[src/rtl/spi_nor_pkg.sv]
// Shared encodings for the SPI NOR command sequencer: request ops, flash opcodes,
// sequencer states and frame kinds.
package spi_nor_pkg;

   typedef enum logic [1:0] {
      OP_READ    = 2'b00,
      OP_PROGRAM = 2'b01,
      OP_ERASE   = 2'b10,
      OP_RSVD    = 2'b11
   } op_t;

   localparam logic [7:0] CMD_WREN      = 8'h06;
   localparam logic [7:0] CMD_PP        = 8'h02;
   localparam logic [7:0] CMD_READ      = 8'h03;
   localparam logic [7:0] CMD_FAST_READ = 8'h0B;
   localparam logic [7:0] CMD_SE        = 8'h20;
   localparam logic [7:0] CMD_RDSR      = 8'h05;

   localparam int WIP_BIT = 0;

   typedef enum logic [3:0] {
      IDLE, CS_ASSERT, WREN, GAP, CMD, ADDR, DATA, CS_END, POLL_CMD, POLL_RD, RESP
   } state_t;

   // Which frame the next CS_ASSERT opens.
   typedef enum logic [1:0] {
      FRM_WREN, FRM_MAIN, FRM_POLL
   } frame_t;

endpackage

[src/rtl/spi_nor_cmd_sequencer_if.sv]
// Request/response handshake between the APB front end (master) and the
// SPI NOR command sequencer (slave).
interface spi_nor_cmd_sequencer_if #(
   parameter int ADDR_W = 24
);
   logic              req_valid;
   logic              req_ready;
   logic [1:0]        req_op;
   logic [ADDR_W-1:0] req_addr;
   logic [31:0]       req_wdata;
   logic              rsp_valid;
   logic [31:0]       rsp_rdata;
   logic              rsp_err;

   modport master (
      output req_valid, req_op, req_addr, req_wdata,
      input  req_ready, rsp_valid, rsp_rdata, rsp_err
   );

   modport slave (
      input  req_valid, req_op, req_addr, req_wdata,
      output req_ready, rsp_valid, rsp_rdata, rsp_err
   );
endinterface

[src/rtl/spi_nor_gap_timer.sv]
// Loadable down-counter timing the chip-select high gap between frames.
// Loading on the cycle CS rises makes expired assert in the last high cycle.
module spi_nor_gap_timer #(
   parameter int CSH_CYCLES = 4
) (
   input  logic p_clk,
   input  logic p_reset_n,
   input  logic load,
   output logic expired
);
   logic [7:0] cnt;

   always_ff @(posedge p_clk or negedge p_reset_n) begin
      if (!p_reset_n) begin
         cnt <= '0;
      end else if (load) begin
         cnt <= 8'(CSH_CYCLES - 1);
      end else if (cnt != 8'd0) begin
         cnt <= cnt - 8'd1;
      end
   end

   assign expired = (cnt == 8'd0);
endmodule

[src/rtl/spi_nor_cmd_sequencer.sv]
// SPI NOR command sequencer: READ, PAGE PROGRAM and SECTOR ERASE with WREN and WIP polling.
// Build option SPI_NOR_FAST_READ_EN: READ uses FAST READ (0x0B) with one dummy byte.
module spi_nor_cmd_sequencer
   import spi_nor_pkg::*;
#(
   parameter int ADDR_W     = 24,
   parameter int CSH_CYCLES = 4,
   parameter int POLL_MAX   = 65535
) (
   input  logic                    p_clk,
   input  logic                    p_reset_n,
   spi_nor_cmd_sequencer_if.slave  bus,
   output logic                    sh_start,
   output logic [7:0]              sh_tx_byte,
   input  logic                    sh_done,
   input  logic [7:0]              sh_rx_byte,
   output logic                    s_css
);
`ifdef SPI_NOR_FAST_READ_EN
   localparam logic [7:0] RD_OPCODE    = CMD_FAST_READ;
   localparam logic [2:0] RD_DATA_LAST = 3'd4;
`else
   localparam logic [7:0] RD_OPCODE    = CMD_READ;
   localparam logic [2:0] RD_DATA_LAST = 3'd3;
`endif

   state_t            state;
   frame_t            frm;
   op_t               op;
   logic [ADDR_W-1:0] req_addr_w;
   logic [23:0]       addr_sr;
   logic [31:0]       wdata_sr;
   logic [2:0]        byte_cnt;
   logic [15:0]       poll_cnt;
   logic              wip;
   logic              frame_end;
   logic              gap_expired;
   logic [2:0]        data_last;

   function automatic logic [2:0] byte_inc(input logic [2:0] c);
      return (c == 3'd7) ? c : c + 3'd1;
   endfunction

   function automatic logic [15:0] poll_inc(input logic [15:0] c);
      return (c == 16'hFFFF) ? c : c + 16'd1;
   endfunction

   assign req_addr_w = bus.req_addr;
   assign data_last  = (op == OP_READ) ? RD_DATA_LAST : 3'd3;

   // Last sh_done of the current frame: CS rises and the gap timer loads on this edge.
   always_comb begin
      frame_end = 1'b0;
      if (sh_done) begin
         case (state)
            WREN, POLL_RD: frame_end = 1'b1;
            ADDR:          frame_end = (byte_cnt == 3'd2) && (op == OP_ERASE);
            DATA:          frame_end = (byte_cnt == data_last);
            default:       frame_end = 1'b0;
         endcase
      end
   end

   spi_nor_gap_timer #(.CSH_CYCLES(CSH_CYCLES)) u_gap (
      .p_clk    (p_clk),
      .p_reset_n(p_reset_n),
      .load     (frame_end),
      .expired  (gap_expired)
   );

   always_ff @(posedge p_clk or negedge p_reset_n) begin
      if (!p_reset_n) begin
         state         <= IDLE;
         frm           <= FRM_WREN;
         op            <= OP_READ;
         addr_sr       <= '0;
         wdata_sr      <= '0;
         byte_cnt      <= '0;
         poll_cnt      <= '0;
         wip           <= 1'b0;
         bus.req_ready <= 1'b0;
         bus.rsp_valid <= 1'b0;
         bus.rsp_rdata <= '0;
         bus.rsp_err   <= 1'b0;
         sh_start      <= 1'b0;
         sh_tx_byte    <= '0;
         s_css         <= 1'b1;
      end else begin
         sh_start      <= 1'b0;
         bus.rsp_valid <= 1'b0;
         case (state)
            IDLE: begin
               bus.req_ready <= 1'b1;
               if (bus.req_valid && bus.req_ready) begin
                  bus.req_ready <= 1'b0;
                  op            <= op_t'(bus.req_op);
                  addr_sr       <= 24'(req_addr_w);
                  wdata_sr      <= bus.req_wdata;
                  byte_cnt      <= '0;
                  poll_cnt      <= '0;
                  wip           <= 1'b0;
                  bus.rsp_rdata <= '0;
                  bus.rsp_err   <= (op_t'(bus.req_op) == OP_RSVD);
                  case (op_t'(bus.req_op))
                     OP_READ: begin
                        frm <= FRM_MAIN; s_css <= 1'b0; state <= CS_ASSERT;
                     end
                     OP_PROGRAM, OP_ERASE: begin
                        frm <= FRM_WREN; s_css <= 1'b0; state <= CS_ASSERT;
                     end
                     default: state <= RESP;
                  endcase
               end
            end
            CS_ASSERT: begin
               sh_start <= 1'b1;
               byte_cnt <= '0;
               case (frm)
                  FRM_WREN: begin sh_tx_byte <= CMD_WREN; state <= WREN; end
                  FRM_POLL: begin sh_tx_byte <= CMD_RDSR; state <= POLL_CMD; end
                  default: begin
                     sh_tx_byte <= (op == OP_READ) ? RD_OPCODE :
                                   (op == OP_PROGRAM) ? CMD_PP : CMD_SE;
                     state      <= CMD;
                  end
               endcase
            end
            WREN: if (sh_done) begin s_css <= 1'b1; state <= CS_END; end
            CMD: if (sh_done) begin
               sh_start   <= 1'b1;
               sh_tx_byte <= addr_sr[23:16];
               addr_sr    <= addr_sr << 8;
               state      <= ADDR;
            end
            ADDR: if (sh_done) begin
               if (frame_end) begin
                  s_css <= 1'b1; state <= CS_END;
               end else if (byte_cnt == 3'd2) begin
                  sh_start   <= 1'b1;
                  sh_tx_byte <= (op == OP_PROGRAM) ? wdata_sr[31:24] : 8'h00;
                  wdata_sr   <= wdata_sr << 8;
                  byte_cnt   <= '0;
                  state      <= DATA;
               end else begin
                  sh_start   <= 1'b1;
                  sh_tx_byte <= addr_sr[23:16];
                  addr_sr    <= addr_sr << 8;
                  byte_cnt   <= byte_inc(byte_cnt);
               end
            end
            DATA: if (sh_done) begin
               // Under FAST READ the dummy byte falls off the top after four more shifts.
               if (op == OP_READ) bus.rsp_rdata <= {bus.rsp_rdata[23:0], sh_rx_byte};
               if (frame_end) begin
                  s_css <= 1'b1; state <= CS_END;
               end else begin
                  sh_start   <= 1'b1;
                  sh_tx_byte <= (op == OP_PROGRAM) ? wdata_sr[31:24] : 8'h00;
                  wdata_sr   <= wdata_sr << 8;
                  byte_cnt   <= byte_inc(byte_cnt);
               end
            end
            POLL_CMD: if (sh_done) begin
               sh_start <= 1'b1; sh_tx_byte <= 8'h00; state <= POLL_RD;
            end
            POLL_RD: if (sh_done) begin
               wip      <= sh_rx_byte[WIP_BIT];
               poll_cnt <= poll_inc(poll_cnt);
               s_css    <= 1'b1;
               state    <= CS_END;
            end
            CS_END, GAP: begin
               if (!gap_expired) begin
                  state <= GAP;
               end else begin
                  case (frm)
                     FRM_WREN: begin frm <= FRM_MAIN; s_css <= 1'b0; state <= CS_ASSERT; end
                     FRM_MAIN: begin
                        if (op == OP_READ) begin
                           state <= RESP;
                        end else begin
                           frm <= FRM_POLL; s_css <= 1'b0; state <= CS_ASSERT;
                        end
                     end
                     default: begin
                        if (!wip) begin
                           state <= RESP;
                        end else if ({16'd0, poll_cnt} >= 32'(POLL_MAX)) begin
                           bus.rsp_err <= 1'b1; state <= RESP;
                        end else begin
                           s_css <= 1'b0; state <= CS_ASSERT;
                        end
                     end
                  endcase
               end
            end
            RESP: begin
               bus.rsp_valid <= 1'b1;
               bus.req_ready <= 1'b1;
               state         <= IDLE;
            end
            default: state <= IDLE;
         endcase
      end
   end
endmodule
[src/flat_wrapper.sv]
// flat-port wrapper written by rule: the top's interface ports become plain ports
module spi_nor_cmd_sequencer_flat import spi_nor_pkg::*;
#(
   parameter int ADDR_W     = 24,
   parameter int CSH_CYCLES = 4,
   parameter int POLL_MAX   = 65535
)
  (p_clk, p_reset_n, sh_start, sh_tx_byte, sh_done, sh_rx_byte, s_css, bus_req_valid, bus_req_op, bus_req_addr, bus_req_wdata, bus_req_ready, bus_rsp_valid, bus_rsp_rdata, bus_rsp_err);
  spi_nor_cmd_sequencer_if #(.ADDR_W(ADDR_W)) bus_i ();
  input  logic p_clk;
  input  logic p_reset_n;
  output logic sh_start;
  output logic [7:0] sh_tx_byte;
  input  logic sh_done;
  input  logic [7:0] sh_rx_byte;
  output logic s_css;
  input wire logic [$bits(bus_i.req_valid)-1:0] bus_req_valid;
  input wire logic [$bits(bus_i.req_op)-1:0] bus_req_op;
  input wire logic [$bits(bus_i.req_addr)-1:0] bus_req_addr;
  input wire logic [$bits(bus_i.req_wdata)-1:0] bus_req_wdata;
  output wire logic [$bits(bus_i.req_ready)-1:0] bus_req_ready;
  output wire logic [$bits(bus_i.rsp_valid)-1:0] bus_rsp_valid;
  output wire logic [$bits(bus_i.rsp_rdata)-1:0] bus_rsp_rdata;
  output wire logic [$bits(bus_i.rsp_err)-1:0] bus_rsp_err;
  assign bus_i.req_valid = bus_req_valid;
  assign bus_i.req_op = bus_req_op;
  assign bus_i.req_addr = bus_req_addr;
  assign bus_i.req_wdata = bus_req_wdata;
  assign bus_req_ready = bus_i.req_ready;
  assign bus_rsp_valid = bus_i.rsp_valid;
  assign bus_rsp_rdata = bus_i.rsp_rdata;
  assign bus_rsp_err = bus_i.rsp_err;
  spi_nor_cmd_sequencer #(.ADDR_W(ADDR_W), .CSH_CYCLES(CSH_CYCLES), .POLL_MAX(POLL_MAX)) u_core (.p_clk(p_clk), .p_reset_n(p_reset_n), .bus(bus_i), .sh_start(sh_start), .sh_tx_byte(sh_tx_byte), .sh_done(sh_done), .sh_rx_byte(sh_rx_byte), .s_css(s_css));
endmodule
[config.mk]
export PLATFORM = ihp-sg13g2
export DESIGN_NAME = spi_nor_cmd_sequencer_flat
export DESIGN_NICKNAME = d
export VERILOG_FILES = /design/src/rtl/spi_nor_pkg.sv /design/src/rtl/spi_nor_cmd_sequencer_if.sv /design/src/rtl/spi_nor_gap_timer.sv /design/src/rtl/spi_nor_cmd_sequencer.sv /design/src/flat_wrapper.sv
export SDC_FILE = /design/constraint.sdc
export NUM_CORES = 1
export LEC_CHECK = 0
export BUFFER_PORTS_ARGS = -buffer_cell sg13g2_buf_4
export CAP_MARGIN = 10
export CORE_MARGIN = 20
export CORE_UTILIZATION = 50
export DETAILED_ROUTE_END_ITERATION = 10
export GPL_TIMING_DRIVEN = 0
export PLACE_DENSITY = 0.73
export SKIP_LAST_GASP = 1
export SLEW_MARGIN = 10
export SYNTH_ARGS = -nofsm -noshare
export SYNTH_HDL_FRONTEND = slang
export SYNTH_HIERARCHICAL = 1
export SYNTH_SLANG_ARGS = --single-unit
[constraint.sdc]
create_clock -name p_clk -period 1.9 [get_ports p_clk]
set_clock_uncertainty 0.15 [all_clocks]
set_input_delay 0.38 -clock p_clk [delete_from_list [all_inputs] [get_ports p_clk]]
set_output_delay 0.38 -clock p_clk [all_outputs]
set_load 0.005 [all_outputs]
==> reports/metrics.cfg, run 1 <==
[outcome]
run_status = complete, but fails checks
violations = max-fanout violations

[sta]
whs_ps = 35.2
post-route-period-util = 0.957
relSlewSlack = 0.863
hold_violations = 0
fmax_mhz = 550
finalSetupViolCount = 0
worst_pin_slew_ps = 342
finalCriticalPeriod_ps = 1820
drv_slew = 0
drv_fanout = 1

[place]
portBuffers = 114
gp_congestion = 0.543
placed_area_um2 = 14700
place_hpwl_um = 20500
placed_cells = 852

[clock_network]
clock_sinks = 137
numCtsBuffers = 49
htree_levels = 5
cts.clk_slew.worst_paths_ps = 20
root_buffer = buf_8
clk_path_buf_depth = 3
ctsHoldBuffers = 0
insertion_delay_ps = 370
cts_tree = built

[logic_synthesis]
synth_cell_types = 38
synthTopCellsByArea = dfrbpq_1 53%, mux2_1 13%, nand2_1 5.2%
synth_top_area_cell = dfrbpq_1
synth_warnings = 5
netlist_area_um2 = 12600
synth_cells = 679
avgSynthCellArea_um2 = 18.6
syn-num-nets = 749
yosysSeqAreaShare = 0.532
ys_ff_latch = 137
yosysTopAreaCellShare = 0.532

[critical_path]
crit_chain = buf_8 -> buf_2 -> buf_2 -> buf_1 -> or2_1 -> a221oi_1 -> and4_1 -> nand3_1 -> a22oi_1
critical-path-top-delay-family = simple AND/OR/NAND/NOR gates
critPathLaunch = u_core/state[2]$_DFFE_PN0P_
cpMostUsedCell = buf_2
crit_type = reg2reg
critPathRequiredTime_ps = 1980
start_kind = register
critPathSlowestCell = and4_1
slowest_delay_ps = 280
arrival_ps = 1900
r2r_start = u_core/state[2]$_DFFE_PN0P_
crit_fanout = 8
worst_setup_path_end_kind = register
crit_buf_inv = 4

[floorplan]
ios = 115
core_area_um2 = 24500
num_rows = 41
die_h_um = 199
nWellTaps = 0
die_area_um2 = 39600
fp.dieW_um = 199
start_util = 0.514

[cells_and_area]
final_util = 0.668
drive_gt1_frac = 0.250
instances_no_fill = 916
final_cell_mix = 137 x dfrbpq_1, 129 x buf_4, 91 x nand2_1
diodes = 0
syn_to_final_growth_pct = 29.9
nFillCells = 1152
nNetsFinal = 979
fin_area_um2 = 16400
multi_input_area_um2 = 5220
final_common_cell = dfrbpq_1
regArea_um2 = 6710

[routing]
wl_metal2_um = 14400
wl_metal4_um = 778
first_pass_iters = 5
viasPerCell = 6.32
routed_wl_um = 26900
drt-wirelength-per-cell_um = 29.4
route.detailed.drc = 0
vias = 5786
wl_metal3_um = 11700
drtAntennaViolNets = 0
drt_iter0_drc = 382

[power_and_ir_drop]
switching_power_mw = 2.78
powerDensity_nw_per_um2 = 735
p_leak_nw = 648
sequentialPowerShare = 0.464
power_frac_comb = 0.241
p_int_mw = 9.27
p_clk_frac = 0.294
ir_drop_mv = 7.44
p_sw_frac = 0.231

[job]
maxCapViolations = 0

[global_route]
grt_max_degree = 17
grt_pass1_vias = 5989
grt_pass1_wl_um = 41400
grt_overflow_total = 0
antenna_found_initial = 0
grt_usage = 0.0910

[min_path]
hold_path.class = in2reg
hp-start = sh_rx_byte[1]

power groups by stage:
stage | Sequential (mW) | Clock, mW | Combinational, mW
2_1_floorplan | 5.49 | 0 | 1.90
3_3_place_gp | 5.59 | 0 | 2.60
3_5_place_dp | 5.62 | 0 | 2.77
4_1_cts | 5.60 | 3.57 | 2.84
5_1_grt | 5.67 | 3.70 | 3.15
6_report | 5.60 | 3.55 | 2.91
per-layer routing:
layer | vias to the layer above | GRT usage | share of wire
Metal4 | 6 | 0.000566 | 0.029
Metal3 | 164 | 0.143 | 0.44
Metal2 | 2670 | 0.230 | 0.53
Metal1 | 2946 | - | -
Metal5 | - | 0 | 0.00071
final timing paths:
check	endpoint	slack, ps	depth (start not counted)
worst max-delay path	u_core/byte_cnt[2]$_DFFE_PN0P_	80	9
worst min-delay path	u_core/bus.rsp_rdata[1]$_DFFE_PN0P_	40	3
worst max register to register	u_core/byte_cnt[2]$_DFFE_PN0P_	80	9
worst min register to register	u_core/bus.rsp_rdata[31]$_DFFE_PN0P_	140	2
max in group asynchronous	u_core/addr_sr[22]$_DFFE_PN0P_	750	5
min in group asynchronous	u_core/wdata_sr[8]$_DFFE_PN0P_	360	3
cells by family (layout without fill, tap and decap cells):
kind of cell,Yosys count,in the layout,share of synthesized area
multiplexers,89,89,0.128
AND/OR/NAND/NOR,232,232,0.163
XOR/XNOR,11,11,0.0126
AO/OA/AOI/OAI,138,138,0.108
flip-flops,137,137,0.532
buffers and inverters,72,309,0.0568
final cells by class:
type,instances,area share
multi-input cells,470,0.318
clock inverters,9,0.00299
plain buffers,43,0.0337
repair buffers,179,0.134
inverters,29,0.00996
clock buffers,49,0.0917
flip-flops and latches,137,0.409
what timing repair did:
item / in CTS / in global routing
pin swaps: 1 / 7
resized for setup: 16 / 16
setup endpoints to repair: 74 / 72
setup buffers: 3 / 3
tightest hold or removal path, delay by kind of cell:
family	cells	cell delay, ps
and+or+nand+nor	1	30
buffers and inverters	1	60
AOI/OAI and AO/OA	1	50
through the flow:
stage	setup TNS, ps	worst slack (ps)	power, mW
after global placement	0	141	8.19
after global routing	-4.37	-3.51	12.5
final	0	81.2	12.1
after floorplan	0	431	7.38
after CTS	-35.3	-32.8	12.0
after detailed placement	-11760	-297	8.39
sequential cells by signal, indices dropped and copies added (netlist names):
signal and cells:
u_core/addr_sr 24, u_core/bus.rsp_err 1, u_core/bus.rsp_valid 1, u_core/s_css 1, u_core/sh_start 1, u_core/bus.req_ready 1, u_core/byte_cnt 3, u_core/wdata_sr 32
u_core/u_gap/cnt 8, u_core/op 2, u_core/bus.rsp_rdata 32, u_core/frm 2, u_core/state 4, u_core/sh_tx_byte 8, u_core/poll_cnt 16, u_core/wip 1
synthesized netlist by cell type:
library cell	instances
a21o_1	10
a21oi_1	25
a21oi_2	3
a221oi_1	2
a22oi_1	29
and2_1	10
and3_1	7
and4_1	6
buf_1	15
buf_16	2
buf_2	11
buf_4	11
buf_8	4
dfrbpq_1	137
inv_1	28
inv_4	1
mux2_1	89
nand2_1	91
nand2b_1	11
nand2b_2	2
nand3_1	24
nand3b_1	4
nand4_1	7
nor2_1	34
nor2b_1	7
nor2b_2	1
nor3_1	8
nor3_2	1
nor4_1	2
nor4_2	2
o21ai_1	69
or2_1	6
or2_2	1
or3_1	3
or3_2	1
or4_1	4
xnor2_1	3
xor2_1	8
Note: power is estimated with default switching activity, not from simulation.
==> inputs of run 2 (changes only) <==
--- a/config.mk
+++ b/config.mk
@@ -9,6 +9,7 @@
 export CAP_MARGIN = 10
 export CORE_MARGIN = 20
 export CORE_UTILIZATION = 50
+export CTS_BUF_LIST = sg13g2_buf_4 sg13g2_buf_8
 export DETAILED_ROUTE_END_ITERATION = 10
 export GPL_TIMING_DRIVEN = 0
 export PLACE_DENSITY = 0.73
@@ -18,3 +19,4 @@
 export SYNTH_HDL_FRONTEND = slang
 export SYNTH_HIERARCHICAL = 1
 export SYNTH_SLANG_ARGS = --single-unit
+export TNS_END_PERCENT = 10
==> constraint.sdc (replaced) <==
create_clock -name p_clk -period 2.3 [get_ports p_clk]
set_clock_uncertainty 0.15 [all_clocks]
set_input_delay 0.46 -clock p_clk [delete_from_list [all_inputs] [get_ports p_clk]]
set_output_delay 0.46 -clock p_clk [all_outputs]
set_load 0.005 [all_outputs]
==> run 2 against run 1 <==
Effect of this change: via count decreased by 1.1%; final area decreased by 2.9%; global-route usage decreased by 0.14 points; critical endpoint is now u_core/bus.rsp_rdata[25]$_DFFE_PN0P_; first-iteration DRC count decreased by 13%; the run still ends with max-fanout violations unresolved; worst setup slack improved by 110 ps; largest cell class unchanged.
==> reports/metrics.cfg, run 2 (synthesis gave the netlist of run 1 again) <==
[routing]
wl_metal3_um = 11600  ; -1.4%
drt_iter0_drc = 332  ; -13%
top_layer = Metal5
routed_wl_um = 26100  ; -2.9%
wl_metal2_um = 13700  ; -5.0%
drt-wirelength-per-cell_um = 28.7  ; -2.5%
drtAntennaViolNets = 0  ; unchanged
route.detailed.drc = 0  ; unchanged
first_pass_iters = 5  ; unchanged
vias = 5725  ; -1.1%
wl_metal4_um = 830  ; +6.7%
viasPerCell = 6.28  ; -0.62%

[power_and_ir_drop]
power_mw = 9.27  ; -23%
p_int_mw = 7.11  ; -23%
ir_drop_mv = 9.89  ; +33%
p_sw_frac = 0.234  ; +0.00267
power_frac_comb = 0.250  ; +0.009
switching_power_mw = 2.17  ; -22%
sequentialPowerShare = 0.498  ; +0.034
p_leak_nw = 664  ; +2.5%
p_clk_frac = 0.252  ; -0.042
powerDensity_nw_per_um2 = 582  ; -21%

[critical_path]
slowest_delay_ps = 240  ; -40 ps
critPathRequiredTime_ps = 2300  ; +320 ps
critPathSlowestCell = nor2_1
cpMostUsedCell = buf_1
crit_buf_inv = 7  ; +3
crit_fanout = 8  ; unchanged
arrival_ps = 2110  ; +210 ps
worst_setup_path_end_kind = register
start_kind = register
crit_type = reg2reg
crit_chain = buf_16 -> buf_1 -> nand2b_1 -> buf_1 -> nor2_1 -> a21o_1 -> o21ai_1 -> buf_4 -> buf_1 -> buf_4 -> buf_1 -> o21ai_1
critical-path-top-delay-family = buffers and inverters

[sta]
finalSetupViolCount = 0  ; unchanged
drv_slew = 0  ; unchanged
post-route-period-util = 0.918  ; -0.0390
whs_ps = 135  ; +99.4 ps
drv_fanout = 1  ; unchanged
fmax_mhz = 474  ; -14%
worst_pin_slew_ps = 335  ; -6.98 ps
relSlewSlack = 0.866  ; +0.00279
finalCriticalPeriod_ps = 2110  ; +293 ps
fin_tns_setup_ps = 0  ; unchanged
hold_violations = 0  ; unchanged
rsz0062_at_grt = no

[global_route]
grt_usage = 0.0896  ; -0.00139
antenna_found_initial = 0  ; unchanged
grt_overflow_total = 0  ; unchanged
grt_pass1_wl_um = 40900  ; -1.2%
grt_max_degree = 17  ; unchanged
grt_pass1_vias = 5974  ; -0.25%

[outcome]
violations = max-fanout violations
run_status = complete, but fails checks

[clock_network]
htree_levels = 5  ; unchanged
cts.clk_slew.worst_paths_ps = 30  ; about the same
clock_sinks = 137  ; unchanged
root_buffer = buf_8
cts_tree = built
numCtsBuffers = 49  ; unchanged
insertion_delay_ps = 300  ; -70 ps
ctsHoldBuffers = 0  ; unchanged
clk_path_buf_depth = 3  ; unchanged

[place]
place_hpwl_um = 20500  ; unchanged
portBuffers = 114  ; unchanged
gp_congestion = 0.543  ; unchanged

[cells_and_area]
regArea_um2 = 6710  ; unchanged
multi_input_area_um2 = 5200  ; -0.49%
nNetsFinal = 975  ; -0.41%
syn_to_final_growth_pct = 26.2
largestRegisters = u_core/bus.rsp_rdata: 32 flops, u_core/wdata_sr: 32 flops, u_core/addr_sr: 24 flops
final_common_cell = dfrbpq_1
drive_gt1_frac = 0.224  ; -0.0263
nFillCells = 1180  ; +2.4%
diodes = 0  ; unchanged
final_cell_mix = 137 x dfrbpq_1, 125 x buf_4, 91 x nand2_1

[floorplan]
core_area_um2 = 24500  ; unchanged
die_h_um = 199  ; unchanged
fp.dieW_um = 199  ; unchanged
start_util = 0.514  ; unchanged
die_area_um2 = 39600  ; unchanged
nWellTaps = 0  ; unchanged
num_rows = 41  ; unchanged
ios = 115  ; unchanged

[job]
maxCapViolations = 0  ; unchanged

[min_path]
hold_path.class = reg2reg

[run 2: cell count changes in the layout (fill, tap and decap cells not counted), sizes merged]
cell  before  now
buf      271  267
[run 2: stage by stage]
stage,utilization,cell area [um2],setup WS [ps],std cells
floorplan,-,12600,766,679
global placement,0.582,14300,461,793
detailed placement,0.599,14700,103,852
CTS,0.648,15900,70.3,910
global route,0.649,15900,33.8,912
finish,0.649,15900,188,912
[run 2: cell type report]
type | instances | area share
sequential | 137 | 0.421
multi-input combinational | 470 | 0.326
timing repair buffer | 175 | 0.132
clock buffer | 49 | 0.0726
buffer | 43 | 0.0347
inverter | 29 | 0.0103
clock inverter | 9 | 0.00308
[run 2: worst paths after layout]
path,end,slack (ps),depth (start not counted),startpoint
setup / recovery,u_core/bus.rsp_rdata[25]$_DFFE_PN0P_,190,12,u_core/state[1]$_DFFE_PN0P_
hold / removal,u_core/bus.rsp_rdata[31]$_DFFE_PN0P_,130,2,u_core/bus.rsp_rdata[31]$_DFFE_PN0P_
setup reg to reg,u_core/bus.rsp_rdata[25]$_DFFE_PN0P_,190,12,u_core/state[1]$_DFFE_PN0P_
hold reg to reg,u_core/bus.rsp_rdata[31]$_DFFE_PN0P_,130,2,u_core/bus.rsp_rdata[31]$_DFFE_PN0P_
max in group asynchronous,u_core/addr_sr[22]$_DFFE_PN0P_,1020,5,p_reset_n
min in group asynchronous,u_core/wdata_sr[8]$_DFFE_PN0P_,500,3,p_reset_n
[run 2: worst min-delay path, cell delays in order, from the launching register on]
cell and delay [ps]:
dfrbpq_1 180, nand2_1 40, o21ai_1 40
[run 2: layer usage]
metal | track usage | vias up
Metal1 | - | 2941
Metal2 | 0.222 | 2615
Metal3 | 0.145 | 162
Metal4 | 0 | 7
Metal5 | 0 | -
[run 2: repair_timing]
| action | 4_1_cts | 5_1_grt |
|---|---|---|
| setup endpoints to repair | 0 | 28 |
| resized for setup | 0 | 1 |
| setup buffers | 0 | 2 |
[run 2: power by group through the flow]
stage	combinational, mW	sequential (mW)	clock (mW)
finish	2.32	4.62	2.34
global route	2.52	4.68	2.47
CTS	2.31	4.62	2.36
detailed placement	2.29	4.64	0
global placement	2.14	4.62	0
floorplan	1.57	4.53	0
==> inputs of run 3 (changes only) <==
--- a/config.mk
+++ b/config.mk
@@ -5,7 +5,8 @@
 export SDC_FILE = /design/constraint.sdc
 export NUM_CORES = 1
 export LEC_CHECK = 0
-export BUFFER_PORTS_ARGS = -buffer_cell sg13g2_buf_4
+export ABC_AREA = 1
+export BUFFER_PORTS_ARGS = -buffer_cell sg13g2_buf_2
 export CAP_MARGIN = 10
 export CORE_MARGIN = 20
 export CORE_UTILIZATION = 50
==> run 3 against run 2 <==
Effect of this change: the flow still finishes with violations (max-fanout violations); via count increased by 8.5%; die area decreased by 2.0%; sequential share of layout area increased by 2.7 points; maximum frequency increased by 1.2%; clock power about the same; combinational power increased by 13%; critical endpoint is now u_core/wdata_sr[13]$_DFFE_PN0P_; largest cell class unchanged; total power increased by 6.3%; hold slack improved by 0.62 ps; worst setup slack improved by 24 ps.
==> reports/metrics.cfg, run 3 <==
[sta]
finalSetupViolCount = 0  ; unchanged
finalCriticalPeriod_ps = 2090  ; -24.3 ps
worst_pin_slew_ps = 337  ; +1.93 ps
hold_violations = 0  ; unchanged
post-route-period-util = 0.908  ; -0.0105
rsz0062_at_grt = no
fin_ws_ps = 212  ; +24.3 ps
drv_slew = 0  ; unchanged
whs_ps = 135  ; +0.618 ps
fin_tns_setup_ps = 0  ; unchanged
drv_fanout = 1  ; unchanged
relSlewSlack = 0.865  ; about the same
fmax_mhz = 479  ; +1.2%

[outcome]
run_status = complete, but fails checks
violations = max-fanout violations

[routing]
vias = 6210  ; +8.5%
first_pass_iters = 5  ; unchanged
route.detailed.drc = 0  ; unchanged
drt-wirelength-per-cell_um = 24.7  ; -14%
drtAntennaViolNets = 0  ; unchanged
drt_iter0_drc = 349  ; +5.1%
routed_wl_um = 25900  ; -0.83%
viasPerCell = 5.92  ; -5.7%

[global_route]
grt_pass1_wl_um = 40500  ; -1.1%
grt_overflow_total = 0  ; unchanged
antenna_found_initial = 0  ; unchanged
grt_usage = 0.0902  ; +0.000668
grt_max_degree = 17  ; unchanged
grt_pass1_vias = 6236  ; +4.4%

[cells_and_area]
final_common_cell = o21ai_1
diodes = 0  ; unchanged
final_util = 0.633  ; -0.0155
syn_to_final_growth_pct = 21.8
drive_gt1_frac = 0.194  ; -0.0302
largestRegisters = u_core/bus.rsp_rdata: 32 flops, u_core/wdata_sr: 32 flops, u_core/addr_sr: 24 flops
nFillCells = 1240  ; +5.1%
final_cell_mix = 151 x o21ai_1, 137 x dfrbpq_1, 130 x nand2_1
nNetsFinal = 1112  ; +14%

[logic_synthesis]
netlist_area_um2 = 12300  ; -2.6%
syn-num-nets = 887  ; +18%
synth_cells = 817  ; +20%
synthTopCellsByArea = dfrbpq_1 55%, o21ai_1 11%, nand2_1 7.7%
yosysSeqAreaShare = 0.546  ; +0.0139
synth-main-ff-cell = dfrbpq_1
avgSynthCellArea_um2 = 15.1  ; -19%
synth_cell_types = 31  ; -18%
yosysTopAreaCellShare = 0.546  ; +0.0139
synth_top_area_cell = dfrbpq_1
yosysMostFrequentCell = o21ai_1
ys_ff_latch = 137  ; unchanged
synth_warnings = 5  ; unchanged
synth_common_cells = 151 x o21ai_1, 137 x dfrbpq_1, 130 x nand2_1, 106 x inv_1, 57 x nor2_1

[floorplan]
start_util = 0.520  ; +0.00567
die_h_um = 197  ; -1.0%
core_area_um2 = 23700  ; -3.6%
fp.dieW_um = 197  ; -1.0%
nWellTaps = 0  ; unchanged
ios = 115  ; unchanged
num_rows = 40  ; -2.4%
die_area_um2 = 38800  ; -2.0%

[power_and_ir_drop]
ir_drop_mv = 10.2  ; +2.8%
p_leak_nw = 634  ; -4.5%
powerDensity_nw_per_um2 = 658  ; +13%
power_mw = 9.86  ; +6.3%

[clock_network]
cts.clk_slew.worst_paths_ps = 30  ; about the same
clock_sinks = 137  ; unchanged
clk_path_buf_depth = 3  ; unchanged
root_buffer = buf_8
htree_levels = 5  ; unchanged
insertion_delay_ps = 310  ; about the same
cts_tree = built
ctsHoldBuffers = 0  ; unchanged
numCtsBuffers = 49  ; unchanged

[critical_path]
crit_type = reg2reg
crit_chain = inv_1 -> nand2_1 -> nor2_1 -> buf_2 -> buf_2 -> a22oi_1 -> o21ai_1 -> nand3b_1 -> buf_4 -> buf_2 -> buf_4 -> buf_1 -> nand2_1 -> o21ai_1
cpMostUsedCell = buf_2
critPathSlowestCell = dfrbpq_1
worst_setup_path_end_kind = register
start_kind = register
slowest_delay_ps = 180  ; -60 ps
crit_fanout = 8  ; unchanged
arrival_ps = 2110  ; about the same
critPathRequiredTime_ps = 2320  ; +20 ps

[place]
place_hpwl_um = 19800  ; -3.5%
dp_slack_ps = -47.1  ; -150 ps
portBuffers = 114  ; unchanged
gp_congestion = 0.561  ; +3.4%

[job]
maxCapViolations = 0  ; unchanged

[min_path]
hold_path.class = reg2reg

[run 3: cell types whose count changed after synthesis, sizes merged, moves of 28 or more]
| cell | change |
|---|---|
| inv | +79 |
| nand2b | +30 |
| nor2 | +28 |
| o21ai | +82 |
| nand2 | +44 |
| mux2 | -89 |
[run 3: layout make-up]
class	count	area (um2)	share of cell area
clock buffers	49	1160	0.0771
repair buffers	174	1470	0.0983
inverters	108	591	0.0395
clock inverters	9	49.0	0.00327
plain buffers	41	390	0.0260
multi-input cells	531	4610	0.308
flip-flops and latches	137	6710	0.448
[run 3: worst max-delay path: cells and delay by family (launching register included)]
| family | cells | cell delay (ps) |
|---|---|---|
| buffers and inverters | 7 | 850 |
| AO/OA/AOI/OAI | 3 | 270 |
| flip-flops | 1 | 180 |
| AND/OR/NAND/NOR | 4 | 510 |
[run 3: logic make-up (layout without fill, tap and decap cells)]
group | Yosys count | after routing | synth area share
buffers and inverters | 149 | 381 | 0.0798
XOR/XNOR | 4 | 4 | 0.00472
flip-flops | 137 | 137 | 0.546
AO/OA/AOI/OAI | 197 | 197 | 0.149
AND/OR/NAND/NOR | 330 | 330 | 0.221
[run 3: per-layer routing]
metal	up-vias	wire length, um	track usage
Metal1	3223	-	-
Metal2	2850	13300	0.224
Metal3	137	11800	0.145
Metal4	0	839	0.00126
Metal5	-	0	0
[run 3: repair_timing]
action	4_1_cts	5_1_grt
gates resized for setup	1	2
endpoints found under the hold margin	0	0
pin swaps	0	1
setup buffers	0	1
setup endpoints to repair	23	43
[run 3: power by group]
part           total, mW  internal, mW  switching, mW
sequential          4.89          4.55          0.335
clock               2.36          1.57          0.791
combinational       2.62          1.06           1.56
total               9.86          7.17           2.69
[run 3: final timing paths]
path | startpoint | slack [ps] | to | cells after the start
min in group asynchronous | p_reset_n | 550 | u_core/state[2]$_DFFE_PN0P_ | 3
setup / recovery | u_core/state[3]$_DFFE_PN0P_ | 210 | u_core/wdata_sr[13]$_DFFE_PN0P_ | 14
hold / removal | u_core/addr_sr[0]$_DFFE_PN0P_ | 140 | u_core/addr_sr[0]$_DFFE_PN0P_ | 2
max in group asynchronous | p_reset_n | 790 | u_core/sh_tx_byte[3]$_DFFE_PN0P_ | 6
setup reg to reg | u_core/state[3]$_DFFE_PN0P_ | 210 | u_core/wdata_sr[13]$_DFFE_PN0P_ | 14
hold reg to reg | u_core/addr_sr[0]$_DFFE_PN0P_ | 140 | u_core/addr_sr[0]$_DFFE_PN0P_ | 2
[run 3: through the flow]
stage,cell area [um2],instances
after floorplan,12300,817
after global placement,13300,931
after detailed placement,13800,990
after CTS,15000,1048
after global routing,15000,1049
final,15000,1049
